The PDK used here is IHP SG13G2 with a modified .lib file: the timing, capacitance and power values were changed, while the .lef, .gds and wire RC files are unchanged. All results below are for the modified .lib, and differ from what the original PDK gives.

### config.mk
export PLATFORM = ihp-sg13g2
export DESIGN_NAME = tpu_host_seq_flat
export DESIGN_NICKNAME = d
export VERILOG_FILES = /design/src/rtl/tpu_host_seq_if.sv /design/src/rtl/tpu_host_seq.sv /design/src/flat_wrapper.sv
export SDC_FILE = /design/constraint.sdc
export NUM_CORES = 1
export LEC_CHECK = 0
export BUFFER_PORTS_ARGS = -buffer_cell sg13g2_buf_2
export CORE_UTILIZATION = 40
export DETAILED_ROUTE_END_ITERATION = 16
export LIB_FILES = /design/modified/sg13g2_stdcell_typ_1p20V_25C.lib
export PLACE_DENSITY = 0.74
export SLEW_MARGIN = 20
export SYNTH_ARGS = -nofsm -noshare
export SYNTH_HDL_FRONTEND = slang
export SYNTH_SLANG_ARGS = --single-unit
### constraint.sdc
create_clock -name clk -period 1.95 [get_ports clk]
set_input_delay 0.0975 -clock clk [delete_from_list [all_inputs] [get_ports clk]]
set_output_delay 0.0975 -clock clk [all_outputs]
set_load 0.05 [all_outputs]
### src/rtl/tpu_host_seq_if.sv
`default_nettype none
// ---------------------------------------------------------------------------
// tpu_host_seq_if : job stream, result stream and TPU bus bundle.  Rev 1.0
// ---------------------------------------------------------------------------
interface tpu_host_seq_if #(
  parameter int ADDRW = 16,
  parameter int DATAW = 64
);
  logic             start;
  logic             busy;
  logic             done;
  logic             in_valid;
  logic             in_ready;
  logic [DATAW-1:0] in_data;
  logic             out_valid;
  logic             out_ready;
  logic [DATAW-1:0] out_data;
  logic             out_last;
  logic             tpu_r_w;
  logic [ADDRW-1:0] tpu_addr;
  logic [DATAW-1:0] tpu_wdata;
  logic [DATAW-1:0] tpu_rdata;

  // Host/DMA fabric and TPU side of the sequencer.
  modport master (
    output start, in_valid, in_data, out_ready, tpu_rdata,
    input  busy, done, in_ready, out_valid, out_data, out_last,
           tpu_r_w, tpu_addr, tpu_wdata
  );

  // The sequencer itself.
  modport slave (
    input  start, in_valid, in_data, out_ready, tpu_rdata,
    output busy, done, in_ready, out_valid, out_data, out_last,
           tpu_r_w, tpu_addr, tpu_wdata
  );
endinterface
`default_nettype wire

### src/rtl/tpu_host_seq.sv
`default_nettype none
// ---------------------------------------------------------------------------
// tpu_host_seq : loads A/B rows onto the TPU bus, fires MATMUL, streams C out.
// Rev 1.0
// ---------------------------------------------------------------------------
module tpu_host_seq #(
  parameter int BITS_AB    = 8,
  parameter int BITS_C     = 16,
  parameter int DIM        = 8,
  parameter int ADDRW      = 16,
  parameter int DATAW      = 64,
  parameter int MUL_CYCLES = 24
) (
  input  logic          clk,
  input  logic          rst_n,
  tpu_host_seq_if.slave bus
);

  localparam int ROWW = (DIM > 1) ? $clog2(DIM) : 1;
  localparam int CNTW = $clog2(MUL_CYCLES + 1);

  localparam logic [ROWW-1:0]  ROW_LAST = ROWW'(DIM - 1);
  localparam logic [CNTW-1:0]  CNT_LOAD = CNTW'(MUL_CYCLES);
  localparam logic [ADDRW-1:0] A_BASE   = ADDRW'(16'h0100);
  localparam logic [ADDRW-1:0] B_BASE   = ADDRW'(16'h0200);
  localparam logic [ADDRW-1:0] C_BASE   = ADDRW'(16'h0300);
  localparam logic [ADDRW-1:0] MUL_ADDR = ADDRW'(16'h0400);
  localparam logic [ADDRW-1:0] HI_OFS   = ADDRW'(8);

  generate
    if ((DIM * BITS_AB != DATAW) || (DIM * BITS_C != 2 * DATAW) ||
        (MUL_CYCLES < 3 * DIM - 2)) begin : g_param_check
      $error("tpu_host_seq: inconsistent DIM/BITS_AB/BITS_C/DATAW/MUL_CYCLES");
    end
  endgenerate

  typedef enum logic [3:0] {
    S_IDLE, S_LOAD_A, S_LOAD_B, S_MUL, S_WAIT,
    S_RD_LO, S_CAP_LO, S_HOLD_LO,
    S_RD_HI, S_CAP_HI, S_HOLD_HI, S_DONE
  } state_t;

  state_t           state_q, state_d;
  logic [ROWW-1:0]  row_q, row_d;
  logic [CNTW-1:0]  cnt_q, cnt_d;
  logic             busy_q, busy_d;
  logic             done_q, done_d;
  logic             in_ready_q, in_ready_d;
  logic             out_valid_q, out_valid_d;
  logic [DATAW-1:0] out_data_q, out_data_d;
  logic             out_last_q, out_last_d;
  logic             r_w_q, r_w_d;
  logic [ADDRW-1:0] addr_q, addr_d;
  logic [DATAW-1:0] wdata_q, wdata_d;

  logic             w_accept;
  logic [ROWW-1:0]  w_row_inc;
  logic [ADDRW-1:0] w_row_x8;
  logic [ADDRW-1:0] w_row_x16;
  logic [ADDRW-1:0] w_inc_x16;

  assign w_accept  = bus.in_valid & in_ready_q;
  assign w_row_inc = row_q + ROWW'(1);
  assign w_row_x8  = ADDRW'(row_q) << 3;
  assign w_row_x16 = ADDRW'(row_q) << 4;
  assign w_inc_x16 = ADDRW'(w_row_inc) << 4;

  // Bus fields default to the idle pattern; each state only asserts what it drives next cycle.
  always_comb begin
    state_d     = state_q;
    row_d       = row_q;
    cnt_d       = cnt_q;
    busy_d      = busy_q;
    done_d      = 1'b0;
    in_ready_d  = in_ready_q;
    out_valid_d = out_valid_q;
    out_data_d  = out_data_q;
    out_last_d  = out_last_q;
    r_w_d       = 1'b0;
    addr_d      = '0;
    wdata_d     = '0;

    case (state_q)
      S_IDLE: begin
        if (bus.start) begin
          state_d    = S_LOAD_A;
          row_d      = '0;
          busy_d     = 1'b1;
          in_ready_d = 1'b1;
        end
      end

      S_LOAD_A, S_LOAD_B: begin
        if (w_accept) begin
          r_w_d   = 1'b1;
          addr_d  = ((state_q == S_LOAD_A) ? A_BASE : B_BASE) + w_row_x8;
          wdata_d = bus.in_data;
          if (row_q == ROW_LAST) begin
            row_d = '0;
            if (state_q == S_LOAD_A) begin
              state_d = S_LOAD_B;
            end else begin
              state_d    = S_MUL;
              in_ready_d = 1'b0;
            end
          end else begin
            row_d = w_row_inc;
          end
        end
      end

      S_MUL: begin
        r_w_d   = 1'b1;
        addr_d  = MUL_ADDR;
        state_d = S_WAIT;
        cnt_d   = CNT_LOAD;
      end

      // The first WAIT cycle carries the MATMUL write, so one extra count keeps
      // MUL_CYCLES idle cycles before the first read address.
      S_WAIT: begin
        if (cnt_q == '0) begin
          state_d = S_RD_LO;
          row_d   = '0;
          addr_d  = C_BASE;
        end else begin
          cnt_d = cnt_q - CNTW'(1);
        end
      end

      S_RD_LO: state_d = S_CAP_LO;

      S_CAP_LO: begin
        out_data_d  = bus.tpu_rdata;
        out_valid_d = 1'b1;
        out_last_d  = 1'b0;
        state_d     = S_HOLD_LO;
      end

      S_HOLD_LO: begin
        if (bus.out_ready) begin
          out_valid_d = 1'b0;
          addr_d      = C_BASE + w_row_x16 + HI_OFS;
          state_d     = S_RD_HI;
        end
      end

      S_RD_HI: state_d = S_CAP_HI;

      S_CAP_HI: begin
        out_data_d  = bus.tpu_rdata;
        out_valid_d = 1'b1;
        out_last_d  = (row_q == ROW_LAST);
        state_d     = S_HOLD_HI;
      end

      S_HOLD_HI: begin
        if (bus.out_ready) begin
          out_valid_d = 1'b0;
          out_last_d  = 1'b0;
          if (row_q != ROW_LAST) begin
            row_d   = w_row_inc;
            addr_d  = C_BASE + w_inc_x16;
            state_d = S_RD_LO;
          end else begin
            state_d = S_DONE;
            done_d  = 1'b1;
            busy_d  = 1'b0;
          end
        end
      end

      S_DONE: state_d = S_IDLE;

      default: begin
        state_d     = S_IDLE;
        busy_d      = 1'b0;
        in_ready_d  = 1'b0;
        out_valid_d = 1'b0;
        out_last_d  = 1'b0;
      end
    endcase
  end

  always_ff @(posedge clk or negedge rst_n) begin
    if (!rst_n) begin
      state_q     <= S_IDLE;
      row_q       <= '0;
      cnt_q       <= '0;
      busy_q      <= 1'b0;
      done_q      <= 1'b0;
      in_ready_q  <= 1'b0;
      out_valid_q <= 1'b0;
      out_data_q  <= '0;
      out_last_q  <= 1'b0;
      r_w_q       <= 1'b0;
      addr_q      <= '0;
      wdata_q     <= '0;
    end else begin
      state_q     <= state_d;
      row_q       <= row_d;
      cnt_q       <= cnt_d;
      busy_q      <= busy_d;
      done_q      <= done_d;
      in_ready_q  <= in_ready_d;
      out_valid_q <= out_valid_d;
      out_data_q  <= out_data_d;
      out_last_q  <= out_last_d;
      r_w_q       <= r_w_d;
      addr_q      <= addr_d;
      wdata_q     <= wdata_d;
    end
  end

  assign bus.busy      = busy_q;
  assign bus.done      = done_q;
  assign bus.in_ready  = in_ready_q;
  assign bus.out_valid = out_valid_q;
  assign bus.out_data  = out_data_q;
  assign bus.out_last  = out_last_q;
  assign bus.tpu_r_w   = r_w_q;
  assign bus.tpu_addr  = addr_q;
  assign bus.tpu_wdata = wdata_q;

endmodule
`default_nettype wire

### src/flat_wrapper.sv
// flat-port wrapper written by rule: the top's interface ports become plain ports
module tpu_host_seq_flat 
#(
  parameter int BITS_AB    = 8,
  parameter int BITS_C     = 16,
  parameter int DIM        = 8,
  parameter int ADDRW      = 16,
  parameter int DATAW      = 64,
  parameter int MUL_CYCLES = 24
)
  (clk, rst_n, bus_start, bus_in_valid, bus_in_data, bus_out_ready, bus_tpu_rdata, bus_busy, bus_done, bus_in_ready, bus_out_valid, bus_out_data, bus_out_last, bus_tpu_r_w, bus_tpu_addr, bus_tpu_wdata);
  tpu_host_seq_if #(.ADDRW(ADDRW), .DATAW(DATAW)) bus_i ();
  input  logic clk;
  input  logic rst_n;
  input wire logic [$bits(bus_i.start)-1:0] bus_start;
  input wire logic [$bits(bus_i.in_valid)-1:0] bus_in_valid;
  input wire logic [$bits(bus_i.in_data)-1:0] bus_in_data;
  input wire logic [$bits(bus_i.out_ready)-1:0] bus_out_ready;
  input wire logic [$bits(bus_i.tpu_rdata)-1:0] bus_tpu_rdata;
  output wire logic [$bits(bus_i.busy)-1:0] bus_busy;
  output wire logic [$bits(bus_i.done)-1:0] bus_done;
  output wire logic [$bits(bus_i.in_ready)-1:0] bus_in_ready;
  output wire logic [$bits(bus_i.out_valid)-1:0] bus_out_valid;
  output wire logic [$bits(bus_i.out_data)-1:0] bus_out_data;
  output wire logic [$bits(bus_i.out_last)-1:0] bus_out_last;
  output wire logic [$bits(bus_i.tpu_r_w)-1:0] bus_tpu_r_w;
  output wire logic [$bits(bus_i.tpu_addr)-1:0] bus_tpu_addr;
  output wire logic [$bits(bus_i.tpu_wdata)-1:0] bus_tpu_wdata;
  assign bus_i.start = bus_start;
  assign bus_i.in_valid = bus_in_valid;
  assign bus_i.in_data = bus_in_data;
  assign bus_i.out_ready = bus_out_ready;
  assign bus_i.tpu_rdata = bus_tpu_rdata;
  assign bus_busy = bus_i.busy;
  assign bus_done = bus_i.done;
  assign bus_in_ready = bus_i.in_ready;
  assign bus_out_valid = bus_i.out_valid;
  assign bus_out_data = bus_i.out_data;
  assign bus_out_last = bus_i.out_last;
  assign bus_tpu_r_w = bus_i.tpu_r_w;
  assign bus_tpu_addr = bus_i.tpu_addr;
  assign bus_tpu_wdata = bus_i.tpu_wdata;
  tpu_host_seq #(.BITS_AB(BITS_AB), .BITS_C(BITS_C), .DIM(DIM), .ADDRW(ADDRW), .DATAW(DATAW), .MUL_CYCLES(MUL_CYCLES)) u_core (.clk(clk), .rst_n(rst_n), .bus(bus_i));
endmodule
### ihp-sg13g2_excerpts/config.mk
# Some lines of ihp-sg13g2/config.mk
# A value set with ?= is a default, which the design's own settings replace.
export DONT_USE_CELLS += \
sg13g2_lgcp_1 \
sg13g2_sighold \
sg13g2_slgcp_1 \
sg13g2_dfrbp_2
export MIN_ROUTING_LAYER    ?= Metal2
export MAX_ROUTING_LAYER    ?= Metal5
### ihp-sg13g2_excerpts/tech.lef
# Some lines of ihp-sg13g2/lef/sg13g2_tech.lef
LAYER Metal1
  TYPE ROUTING ;
  DIRECTION HORIZONTAL ;
  PITCH 0.42 ;
  WIDTH 0.16 ;
END Metal1
LAYER Metal2
  TYPE ROUTING ;
  DIRECTION VERTICAL ;
  PITCH 0.48 ;
  WIDTH 0.20 ;
END Metal2
LAYER Metal3
  TYPE ROUTING ;
  DIRECTION HORIZONTAL ;
  PITCH 0.42 ;
  WIDTH 0.20 ;
END Metal3
LAYER Metal4
  TYPE ROUTING ;
  DIRECTION VERTICAL ;
  PITCH 0.48 ;
  WIDTH 0.20 ;
END Metal4
LAYER Metal5
  TYPE ROUTING ;
  DIRECTION HORIZONTAL ;
  PITCH 0.42 ;
  WIDTH 0.20 ;
END Metal5
# Some lines of ihp-sg13g2/lef/sg13g2_stdcell.lef
SITE CoreSite
  CLASS CORE ;
  SIZE 0.48 BY 3.78 ;
END CoreSite
### ihp-sg13g2_excerpts/setRC.tcl
# Some lines of ihp-sg13g2/setRC.tcl
# Resistance in kohm and capacitance in pF, per um of wire. Final timing uses extracted values instead.
set_layer_rc -layer Metal2 -resistance 2.53519E-03 -capacitance 1.69121E-04
set_layer_rc -layer Metal3 -resistance 1.54329E-03 -capacitance 1.82832E-04
set_layer_rc -layer Metal4 -resistance 6.31424E-04 -capacitance 1.66454E-04
set_layer_rc -layer Metal5 -resistance 6.84051E-04 -capacitance 8.57431E-05
set_wire_rc -signal -resistance 2.07259E-03 -capacitance 1.73072E-04
set_wire_rc -clock -resistance 2.48603E-03 -capacitance 1.44812E-04
### ihp-sg13g2_excerpts/modified/cells.lib
/* Modified .lib (not the original IHP SG13G2 values) */
/* Excerpt of the modified library that the flow read. It holds, for a selection of cell families,
   the type with the most instances after synthesis. Some cells of the worst setup path after
   synthesis are included. Delay tables are given for some arcs of that path, cut to the rows and
   columns near its slews and loads. Where several tables fit an arc's edges, the slowest sets its
   delay; tables that set no delay on this path are left out. The other tables are samples, cut to
   their first index points. Other cells, attributes and tables are omitted. */
/* /design/modified/sg13g2_stdcell_typ_1p20V_25C.lib (modified) */
library (sg13g2_stdcell_typ_1p20V_25C) {
  delay_model : table_lookup;
  capacitive_load_unit (1,pf);
  leakage_power_unit : "1pW";
  time_unit : "1ns";
  voltage_unit : "1V";
  nom_voltage : 1.2;
  power_lut_template (POWER_7x7ds1) {
    variable_1 : input_transition_time;
    variable_2 : total_output_net_capacitance;
  }
  lu_table_template (TIMING_DELAY_7x7ds1) {
    variable_1 : input_net_transition;
    variable_2 : total_output_net_capacitance;
  }
  power_lut_template (passive_POWER_7x1ds1) {
    variable_1 : input_transition_time;
  }
  cell (sg13g2_a21oi_1) {
    area : 9.072;
    cell_leakage_power : 125.925;
    pin (Y) {
      direction : "output";
      function : "!((A1*A2)+B1)";
    }
    pin (A1) {
      direction : "input";
      capacitance : 0.00244128;
      rise_capacitance : 0.0024186;
      fall_capacitance : 0.00246396;
    }
    pin (A2) {
      direction : "input";
      capacitance : 0.00247009;
      rise_capacitance : 0.00250761;
      fall_capacitance : 0.00243256;
    }
    pin (B1) {
      direction : "input";
      capacitance : 0.00233141;
      rise_capacitance : 0.00238853;
      fall_capacitance : 0.00227431;
    }
  }
  cell (sg13g2_a21oi_2) {
    area : 14.5152;
    pin (Y) {
      direction : "output";
      function : "!((A1*A2)+B1)";
      timing () {
        related_pin : "B1";
        timing_sense : negative_unate;
        timing_type : combinational;
        when : "(A1 * !A2)";
        cell_rise (TIMING_DELAY_7x7ds1) {
          index_1 ("0.3294, 0.6408, 1.263");
          index_2 ("0.001, 0.0468, 0.078");
          values ( \
            "0.115968, 0.348712, 0.463155", \
            "0.147867, 0.452556, 0.592768", \
            "0.189777, 0.595423, 0.775761" \
          );
        }
      }
    }
    pin (A1) {
      direction : "input";
      capacitance : 0.00470856;
      rise_capacitance : 0.00466407;
      fall_capacitance : 0.00475305;
    }
    pin (A2) {
      direction : "input";
      capacitance : 0.00492503;
      rise_capacitance : 0.0049988;
      fall_capacitance : 0.00485125;
    }
    pin (B1) {
      direction : "input";
      capacitance : 0.00456849;
      rise_capacitance : 0.00468314;
      fall_capacitance : 0.00445383;
    }
  }
  cell (sg13g2_and2_1) {
    area : 9.072;
    cell_leakage_power : 290.357;
    pin (X) {
      direction : "output";
      function : "(A*B)";
      timing () {
        related_pin : "B";
        timing_sense : positive_unate;
        timing_type : combinational;
        cell_rise (TIMING_DELAY_7x7ds1) {
          index_1 ("0.0186, 0.0966");
          index_2 ("0.001, 0.0234");
          values ( \
            "0.093541, 0.184413", \
            "0.134352, 0.226266" \
          );
        }
      }
      internal_power () {
        related_pin : "B";
        rise_power (POWER_7x7ds1) {
          index_1 ("0.0186, 0.0966");
          index_2 ("0.001, 0.0234");
          values ( \
            "0.00476777, 0.00501333", \
            "0.00461735, 0.00483717" \
          );
        }
      }
    }
    pin (A) {
      direction : "input";
      capacitance : 0.00315277;
      rise_capacitance : 0.00315502;
      fall_capacitance : 0.00315052;
    }
    pin (B) {
      direction : "input";
      capacitance : 0.00314479;
      rise_capacitance : 0.00321098;
      fall_capacitance : 0.0030786;
    }
  }
  cell (sg13g2_buf_2) {
    area : 9.072;
    cell_leakage_power : 314.073;
    pin (X) {
      direction : "output";
      function : "A";
    }
    pin (A) {
      direction : "input";
      capacitance : 0.00217399;
      rise_capacitance : 0.00221029;
      fall_capacitance : 0.00213768;
    }
  }
  cell (sg13g2_buf_8) {
    area : 23.5872;
    pin (X) {
      direction : "output";
      function : "A";
      timing () {
        related_pin : "A";
        timing_sense : positive_unate;
        timing_type : combinational;
        cell_rise (TIMING_DELAY_7x7ds1) {
          index_1 ("0.0186, 0.0966, 0.174");
          index_2 ("0.001, 0.1872, 0.312");
          values ( \
            "0.0854817, 0.196928, 0.264044", \
            "0.143328, 0.256573, 0.323462", \
            "0.180962, 0.297212, 0.363956" \
          );
        }
      }
    }
    pin (A) {
      direction : "input";
      capacitance : 0.0071096;
      rise_capacitance : 0.00722835;
      fall_capacitance : 0.00699086;
    }
  }
  cell (sg13g2_dfrbpq_1) {
    area : 48.9888;
    cell_leakage_power : 576.883;
    pin (Q) {
      direction : "output";
      function : "IQ";
      timing () {
        related_pin : "CLK";
        timing_sense : non_unate;
        timing_type : rising_edge;
        cell_rise (TIMING_DELAY_7x7ds1) {
          index_1 ("0.0186, 0.0966");
          index_2 ("0.0648, 0.108");
          values ( \
            "0.633075, 0.857814", \
            "0.704334, 0.929222" \
          );
        }
      }
    }
    pin (CLK) {
      direction : "input";
      capacitance : 0.00299125;
      rise_capacitance : 0.0032069;
      fall_capacitance : 0.00273967;
      internal_power () {
        rise_power (passive_POWER_7x1ds1) {
          index_1 ("0.0186, 0.0966, 0.174");
          values ( \
            "0.00673855, 0.0065029, 0.00651901" \
          );
        }
      }
    }
    pin (D) {
      direction : "input";
      capacitance : 0.00153319;
      rise_capacitance : 0.00152229;
      fall_capacitance : 0.0015441;
    }
    pin (RESET_B) {
      direction : "input";
      capacitance : 0.00549359;
      rise_capacitance : 0.00550432;
      fall_capacitance : 0.00548465;
    }
    ff (IQ,IQN) {
      clear : "RESET_B'";
      clocked_on : "CLK";
      next_state : "D";
    }
  }
  cell (sg13g2_inv_1) {
    area : 5.4432;
    cell_leakage_power : 131.047;
    pin (Y) {
      direction : "output";
      function : "!(A)";
      timing () {
        related_pin : "A";
        timing_sense : negative_unate;
        timing_type : combinational;
        cell_rise (TIMING_DELAY_7x7ds1) {
          index_1 ("0.0186, 0.0966");
          index_2 ("0.001, 0.0234, 0.039");
          values ( \
            "0.0388673, 0.160455, 0.242179", \
            "0.0752851, 0.240746, 0.325726" \
          );
        }
      }
    }
    pin (A) {
      direction : "input";
      capacitance : 0.00355564;
      rise_capacitance : 0.00361981;
      fall_capacitance : 0.00349148;
    }
  }
  cell (sg13g2_mux2_1) {
    area : 18.144;
    cell_leakage_power : 485.288;
    pin (X) {
      direction : "output";
      function : "(!S*A0)+(S*A1)";
      timing () {
        related_pin : "A0";
        timing_sense : positive_unate;
        timing_type : combinational;
        cell_rise (TIMING_DELAY_7x7ds1) {
          index_1 ("0.0186, 0.0966, 0.174");
          index_2 ("0.001, 0.0234, 0.039");
          values ( \
            "0.0886492, 0.167891, 0.2177", \
            "0.128499, 0.208114, 0.258031", \
            "0.155616, 0.236233, 0.286311" \
          );
        }
      }
      internal_power () {
        related_pin : "S";
        rise_power (POWER_7x7ds1) {
          index_1 ("0.0186, 0.0966, 0.174");
          index_2 ("0.001, 0.0234");
          values ( \
            "0.00726142, 0.0075659", \
            "0.00718834, 0.00747738", \
            "0.00716338, 0.00739578" \
          );
        }
      }
    }
    pin (A0) {
      direction : "input";
      capacitance : 0.00286397;
      rise_capacitance : 0.0029077;
      fall_capacitance : 0.00282022;
    }
    pin (A1) {
      direction : "input";
      capacitance : 0.00297115;
      rise_capacitance : 0.00301471;
      fall_capacitance : 0.00292759;
    }
    pin (S) {
      direction : "input";
      capacitance : 0.00520182;
      rise_capacitance : 0.00524949;
      fall_capacitance : 0.00515415;
    }
  }
  cell (sg13g2_nand3_1) {
    area : 9.072;
    cell_leakage_power : 92.4159;
    pin (Y) {
      direction : "output";
      function : "!(A*B*C)";
    }
    pin (A) {
      direction : "input";
      capacitance : 0.00285097;
      rise_capacitance : 0.00288658;
      fall_capacitance : 0.00281536;
    }
    pin (B) {
      direction : "input";
      capacitance : 0.0029794;
      rise_capacitance : 0.00308376;
      fall_capacitance : 0.00287503;
    }
    pin (C) {
      direction : "input";
      capacitance : 0.00294938;
      rise_capacitance : 0.00306925;
      fall_capacitance : 0.00282951;
    }
  }
  cell (sg13g2_nand4_1) {
    area : 10.8864;
    pin (Y) {
      direction : "output";
      function : "!(A*B*C*D)";
      timing () {
        related_pin : "D";
        timing_sense : negative_unate;
        timing_type : combinational;
        cell_fall (TIMING_DELAY_7x7ds1) {
          index_1 ("0.3294, 0.6408");
          index_2 ("0.001, 0.0234");
          values ( \
            "0.276007, 0.640767", \
            "0.339618, 0.764502" \
          );
        }
      }
    }
    pin (A) {
      direction : "input";
      capacitance : 0.00284232;
      rise_capacitance : 0.00287345;
      fall_capacitance : 0.00281118;
    }
    pin (B) {
      direction : "input";
      capacitance : 0.00298024;
      rise_capacitance : 0.00307591;
      fall_capacitance : 0.00288455;
    }
    pin (C) {
      direction : "input";
      capacitance : 0.00299878;
      rise_capacitance : 0.00310704;
      fall_capacitance : 0.00289052;
    }
    pin (D) {
      direction : "input";
      capacitance : 0.00296935;
      rise_capacitance : 0.00309006;
      fall_capacitance : 0.00284865;
    }
  }
  cell (sg13g2_nor2_1) {
    area : 7.2576;
    cell_leakage_power : 96.1913;
    pin (Y) {
      direction : "output";
      function : "!(A+B)";
      timing () {
        related_pin : "A";
        timing_sense : negative_unate;
        timing_type : combinational;
        cell_rise (TIMING_DELAY_7x7ds1) {
          index_1 ("0.0186, 0.0966");
          index_2 ("0.001, 0.0234, 0.039");
          values ( \
            "0.069214, 0.285313, 0.433448", \
            "0.108257, 0.336666, 0.4853" \
          );
        }
      }
    }
    pin (A) {
      direction : "input";
      capacitance : 0.00304068;
      rise_capacitance : 0.00301218;
      fall_capacitance : 0.00306918;
    }
    pin (B) {
      direction : "input";
      capacitance : 0.00291906;
      rise_capacitance : 0.00299277;
      fall_capacitance : 0.00284534;
    }
  }
  cell (sg13g2_o21ai_1) {
    area : 9.072;
    cell_leakage_power : 225.419;
    pin (Y) {
      direction : "output";
      function : "!((A1+A2)*B1)";
      timing () {
        related_pin : "A1";
        timing_sense : negative_unate;
        timing_type : combinational;
        cell_rise (TIMING_DELAY_7x7ds1) {
          index_1 ("0.0186, 0.0966, 0.174");
          index_2 ("0.001, 0.0234, 0.039");
          values ( \
            "0.0935781, 0.313078, 0.463378", \
            "0.133488, 0.358445, 0.509141", \
            "0.159438, 0.397271, 0.548519" \
          );
        }
      }
    }
    pin (A1) {
      direction : "input";
      capacitance : 0.00384357;
      rise_capacitance : 0.00394917;
      fall_capacitance : 0.00373797;
    }
    pin (A2) {
      direction : "input";
      capacitance : 0.00380828;
      rise_capacitance : 0.0040214;
      fall_capacitance : 0.00359517;
    }
    pin (B1) {
      direction : "input";
      capacitance : 0.00365898;
      rise_capacitance : 0.00376157;
      fall_capacitance : 0.00355639;
    }
  }
  cell (sg13g2_or2_1) {
    area : 9.072;
    cell_leakage_power : 180.385;
    pin (X) {
      direction : "output";
      function : "(A+B)";
      timing () {
        related_pin : "A";
        timing_sense : positive_unate;
        timing_type : combinational;
        cell_rise (TIMING_DELAY_7x7ds1) {
          index_1 ("0.0186, 0.0966, 0.174");
          index_2 ("0.001, 0.0234, 0.039");
          values ( \
            "0.0586214, 0.127235, 0.172405", \
            "0.0972716, 0.166429, 0.211655", \
            "0.122197, 0.192259, 0.237441" \
          );
        }
      }
    }
    pin (A) {
      direction : "input";
      capacitance : 0.00303656;
      rise_capacitance : 0.00302494;
      fall_capacitance : 0.00304817;
    }
    pin (B) {
      direction : "input";
      capacitance : 0.00282546;
      rise_capacitance : 0.00288922;
      fall_capacitance : 0.00276168;
    }
  }
  cell (sg13g2_tielo) {
    area : 7.2576;
    cell_leakage_power : 59.5834;
    pin (L_LO) {
      direction : "output";
      function : "0";
    }
  }
}
The following results are with the modified .lib, not the original.
---- Cells and area after synthesis, for the excerpt's cell types ----
cells by type
  cell              count  area of all instances (µm²)
  dfrbpq_1          153    7495.3
  and2_1            68     616.9
  mux2_1            67     1215.6
  o21ai_1           26     235.9
  buf_2             15     136.1
  a21oi_1           13     117.9
  nand3_1           11     99.8
  nor2_1            8      58.1
  or2_1             7      63.5
  inv_1             7      38.1
  buf_8             5      117.9
  nand4_1           4      43.5
  a21oi_2           1      14.5
  tielo             1      7.3
  other types (19)  67     674.7
  all cells         453    10935.2

---- Worst setup path after synthesis, arc by arc ----
No wires, ideal clock.
launch
  path type ............................... register -> register
  launch clock arrival .................... 0.0000 ns
arcs
  cell      arc     edges       input slew (ns)  output load (pF)  cell delay (ns)  output arrival (ns)
  dfrbpq_1  CLK->Q  rise->rise  0.0000           0.0670            0.6273           0.6273
  nand4_1   D->Y    rise->fall  0.5221           0.0119            0.5115           1.1388
  a21oi_2   B1->Y   fall->rise  0.3631           0.0161            0.1986           1.3374
  buf_8     A->X    rise->rise  0.1621           0.0384            0.1984           1.5359
  buf_8     A->X    rise->rise  0.0592           0.0321            0.1344           1.6702
  and2_1    B->X    rise->rise  0.0476           0.0015            0.1109           1.7811
end of the path
  arrival time ............................ 1.7811 ns
  required time ........................... 1.7275 ns
  setup slack ............................. -0.0536 ns

The following results are with the modified .lib, not the original.
==> results.py <==
metrics = {
    "placement": {
        "portBuffers": 273,
        "gp_congestion": 0.5363,
        "dp_cells": 804,
        "hpwl_um": 22000,
    },
    "routing": {
        "dr.max_layer_used": "Metal5",
        "drt_iter0_drc": 412,
        "drt_pass1_iterations": 5,
        "route.metal3.wl_um": 14070,
        "drc": 0,
        "wirelength_um": 35050,
        "vias_per_cell": 5.836,
        "wl_per_cell_um": 34.56,
        "antenna_left": 0,
        "wl_metal2_um": 19440,
        "metal4WireLength_um": 1502,
        "num_vias": 5918,
    },
    "clock_network": {
        "cts_tree": "done",
        "htree_levels": 5,
        "clock_sinks": 153,
        "cts_made_buffers": 49,
        "clk_pin_slew_ps": 40,
        "cts_buffer_depth": 3,
        "clk_latency_ps": 570,
        "cts_root_buffer": "buf_8",
    },
    "cells_and_area": {
        "fillers": 1040,
        "stdcell_count": 1014,
        "antenna_cells": 0,
        "synthToLayoutAreaGrowth_pct": 66.25,
        "multi_input_area_mm2": 0.003084,
        "fin_nets": 1142,
        "final_cell_mix": "293 x buf_2, 147 x dfrbpq_1, 129 x dlygate4sd3_1, 90 x buf_1, 68 x and2_1",
        "final-seq-area_mm2": 0.007506,
        "drive_above_1_share_pct": 38.66,
        "layout_commonest_cell": "buf_2",
    },
    "sta": {
        "whs_ps": 77.76,
        "setup_viol": 1,
        "rsz0062_at_grt": "true",
        "finalHoldViolCount": 0,
        "fin_setup_tns_ps": -43.36,
        "worstMarginPinSlew_ps": 429.1,
        "relSlewSlack_pct": 82.89,
        "report.final.slew_viol_count": 0,
        "timing.fmax_mhz": 501.7,
        "post-route-period-util_pct": 102.2,
        "skew_ps": 11.08,
        "setup_ws_ps": -43.36,
        "drv_fanout": 1,
        "min_period_ps": 1993,
    },
    "setup_path": {
        "start_kind": "register",
        "worstSetupEndpointType": "register",
        "cp.buffers_inverters": 2,
        "crit_path_max_fanout": 8,
        "critPathTopFamily": "simple AND/OR/NAND/NOR gates",
        "cpPeakStageDelay_ps": 450,
        "critPathKind": "register to register",
        "arrival_ps": 2300,
        "path_cells": "nor2b_2 > buf_2 > nand3_1 > buf_2 > o21ai_1 > a21oi_1 > a21oi_1",
        "critPathRequiredTime_ps": 2260,
        "cpMaxStageDelayCell": "dfrbpq_2",
    },
    "global_routing": {
        "overflow": 0,
        "grt_start_max_net_pins": 17,
        "gr-usage-all-layers_pct": 11.06,
        "grt_first_pass_wirelength_um": 48790,
        "antenna_found_initial": 0,
        "grt_pass1_vias": 5886,
    },
    "floorplan": {
        "die_area_mm2": 0.04014,
        "fp-row-count": 43,
        "die_h_um": 200.3,
        "start_util_pct": 40.86,
        "core_mm2": 0.02676,
        "nWellTaps": 0,
        "ios": 283,
        "die_w_um": 200.3,
    },
    "yosys": {
        "ys_seq_area_share_pct": 68.54,
        "ys.warnings.count": 1,
        "synth_top_area_share_pct": 68.54,
        "synth-seq-cells": 153,
        "netlist_area_mm2": 0.01094,
        "syn_inst": 453,
        "synth.avg_cell_area_um2": 24.14,
        "synthFlopType": "dfrbpq_1",
        "yosysUniqueCellTypes": 33,
        "ys_top_cells_by_area": "dfrbpq_1 69%, mux2_1 11%, and2_1 5.6%, o21ai_1 2.2%, buf_2 1.2%",
        "synth_top_cell_by_area": "dfrbpq_1",
    },
    "pwr": {
        "netSwitchingFraction_pct": 41.54,
        "pwr-share-comb_pct": 40.2,
        "ir_drop_uv": 7368,
        "intPower_uw": 6169,
        "p_clk_share_pct": 23.9,
        "p_total_uw": 10550,
        "p_leak_uw": 0.9417,
        "powerDensity_mw_per_mm2": 580.6,
        "p_switching_uw": 4385,
        "pwr-share-seq_pct": 35.9,
    },
    "run_status": {
        "run_status": "finished with violations",
        "violations": "fanout limit, setup timing",
    },
    "flow_run": {
        "cap_violations": 0,
    },
    "worst_hold_path": {
        "min_path_type": "input port to register",
    },
}
[area by class of cell]
| class | instances | share of cell area, % |
|---|---|---|
| clock buffers | 56 | 8.832 |
| inverters | 9 | 0.3094 |
| multi-input cells | 257 | 16.97 |
| flip-flops and latches | 153 | 41.29 |
| tie cells | 9 | 0.3593 |
| repair buffers | 530 | 32.25 |
[logic make-up (layout without fill, tap and decap cells)]
family,count (synthesis),in the layout,synth area share [%]
AOI/OAI and AO/OA,52,52,4.727
buffers and inverters,42,595,3.800
DFF,153,153,68.54
muxes,67,67,11.12
other,1,9,0.06637
and+or+nand+nor,138,138,11.75
[sequential cells by signal, indices dropped and copies added, names as in the netlist, 3 cells and up]
| name | count |
|---|---|
| u_core.bus.out_data | 64 |
| u_core.bus.tpu_wdata | 64 |
| u_core.bus.tpu_addr | 7 |
| u_core.cnt_q | 5 |
| u_core.state_q | 4 |
| u_core.row_q | 3 |
[path summary, 6_finish.rpt]
| path | from | endpoint | slack [ps] | cells after the start |
|---|---|---|---|---|
| max in group asynchronous | rst_n | u_core.bus.tpu_wdata[49] | 1010 | 3 |
| worst max register to register | u_core.state_q[1] | u_core.cnt_q[3] | -40 | 7 |
| min in group asynchronous | rst_n | u_core.bus.out_data[14] | 260 | 2 |
| worst max-delay path | u_core.state_q[1] | u_core.cnt_q[3] | -40 | 7 |
| worst min register to register | u_core.bus.out_data[34] | u_core.bus.out_data[34] | 540 | 1 |
| worst min-delay path | bus_in_valid | u_core.bus.in_ready | 80 | 4 |
[routing by layer]
layer | up-vias | global-route usage, %
Metal5 | - | 0
Metal4 | 6 | 0.3202
Metal3 | 244 | 15.33
Metal2 | 2880 | 30.18
Metal1 | 2788 | -
[repair_timing]
item,CTS,global route
hold buffers,129,0
setup buffers,14,13
pin swaps,3,24
hold endpoints to repair,129,0
endpoints found under the setup margin,88,118
resized for setup,19,45
[worst reg2reg max path: stages, from the launching register on]
cell and delay (ps):
dfrbpq_2 450, nor2b_2 290, buf_2 190, nand3_1 190, buf_2 250, o21ai_1 120, a21oi_1 140, a21oi_1 120
[metrics by stage]
stage               util (%)  setup WS [ps]  instance area (um2)
global route           67.94         -149.2                18180
CTS                    66.58          12.40                17820
global placement       51.90         -67.27                13890
floorplan                  -          152.2                11000
detailed placement     51.90         -122.8                13890
finish                 67.94         -43.36                18180
[cells in the mapped netlist (2+ instances only)]
master    instances
nand4_1           4
dfrbpq_1        153
or2_1             7
nand2b_1          5
a21oi_1          13
and3_1            2
o21ai_1          26
nor4_1            2
nor3_1            5
a21o_1            2
or3_1             3
buf_4             2
inv_2             2
mux2_1           67
nand3b_1          3
a221oi_1          4
nor2_1            8
or4_1             2
buf_1            11
nor2b_1           5
nand3_1          11
buf_2            15
inv_1             7
buf_8             5
nand2_1           9
and2_1           68
a22oi_1           6
[power by group through the flow]
stage	Combinational (uW)	Clock, uW	Sequential [uW]
floorplan	1350	0	5050
global placement	3650	0	3730
detailed placement	3730	0	3750
CTS	3950	2490	3730
global route	4460	2670	3850
finish	4240	2520	3790
(Power assumes the default switching activity.)
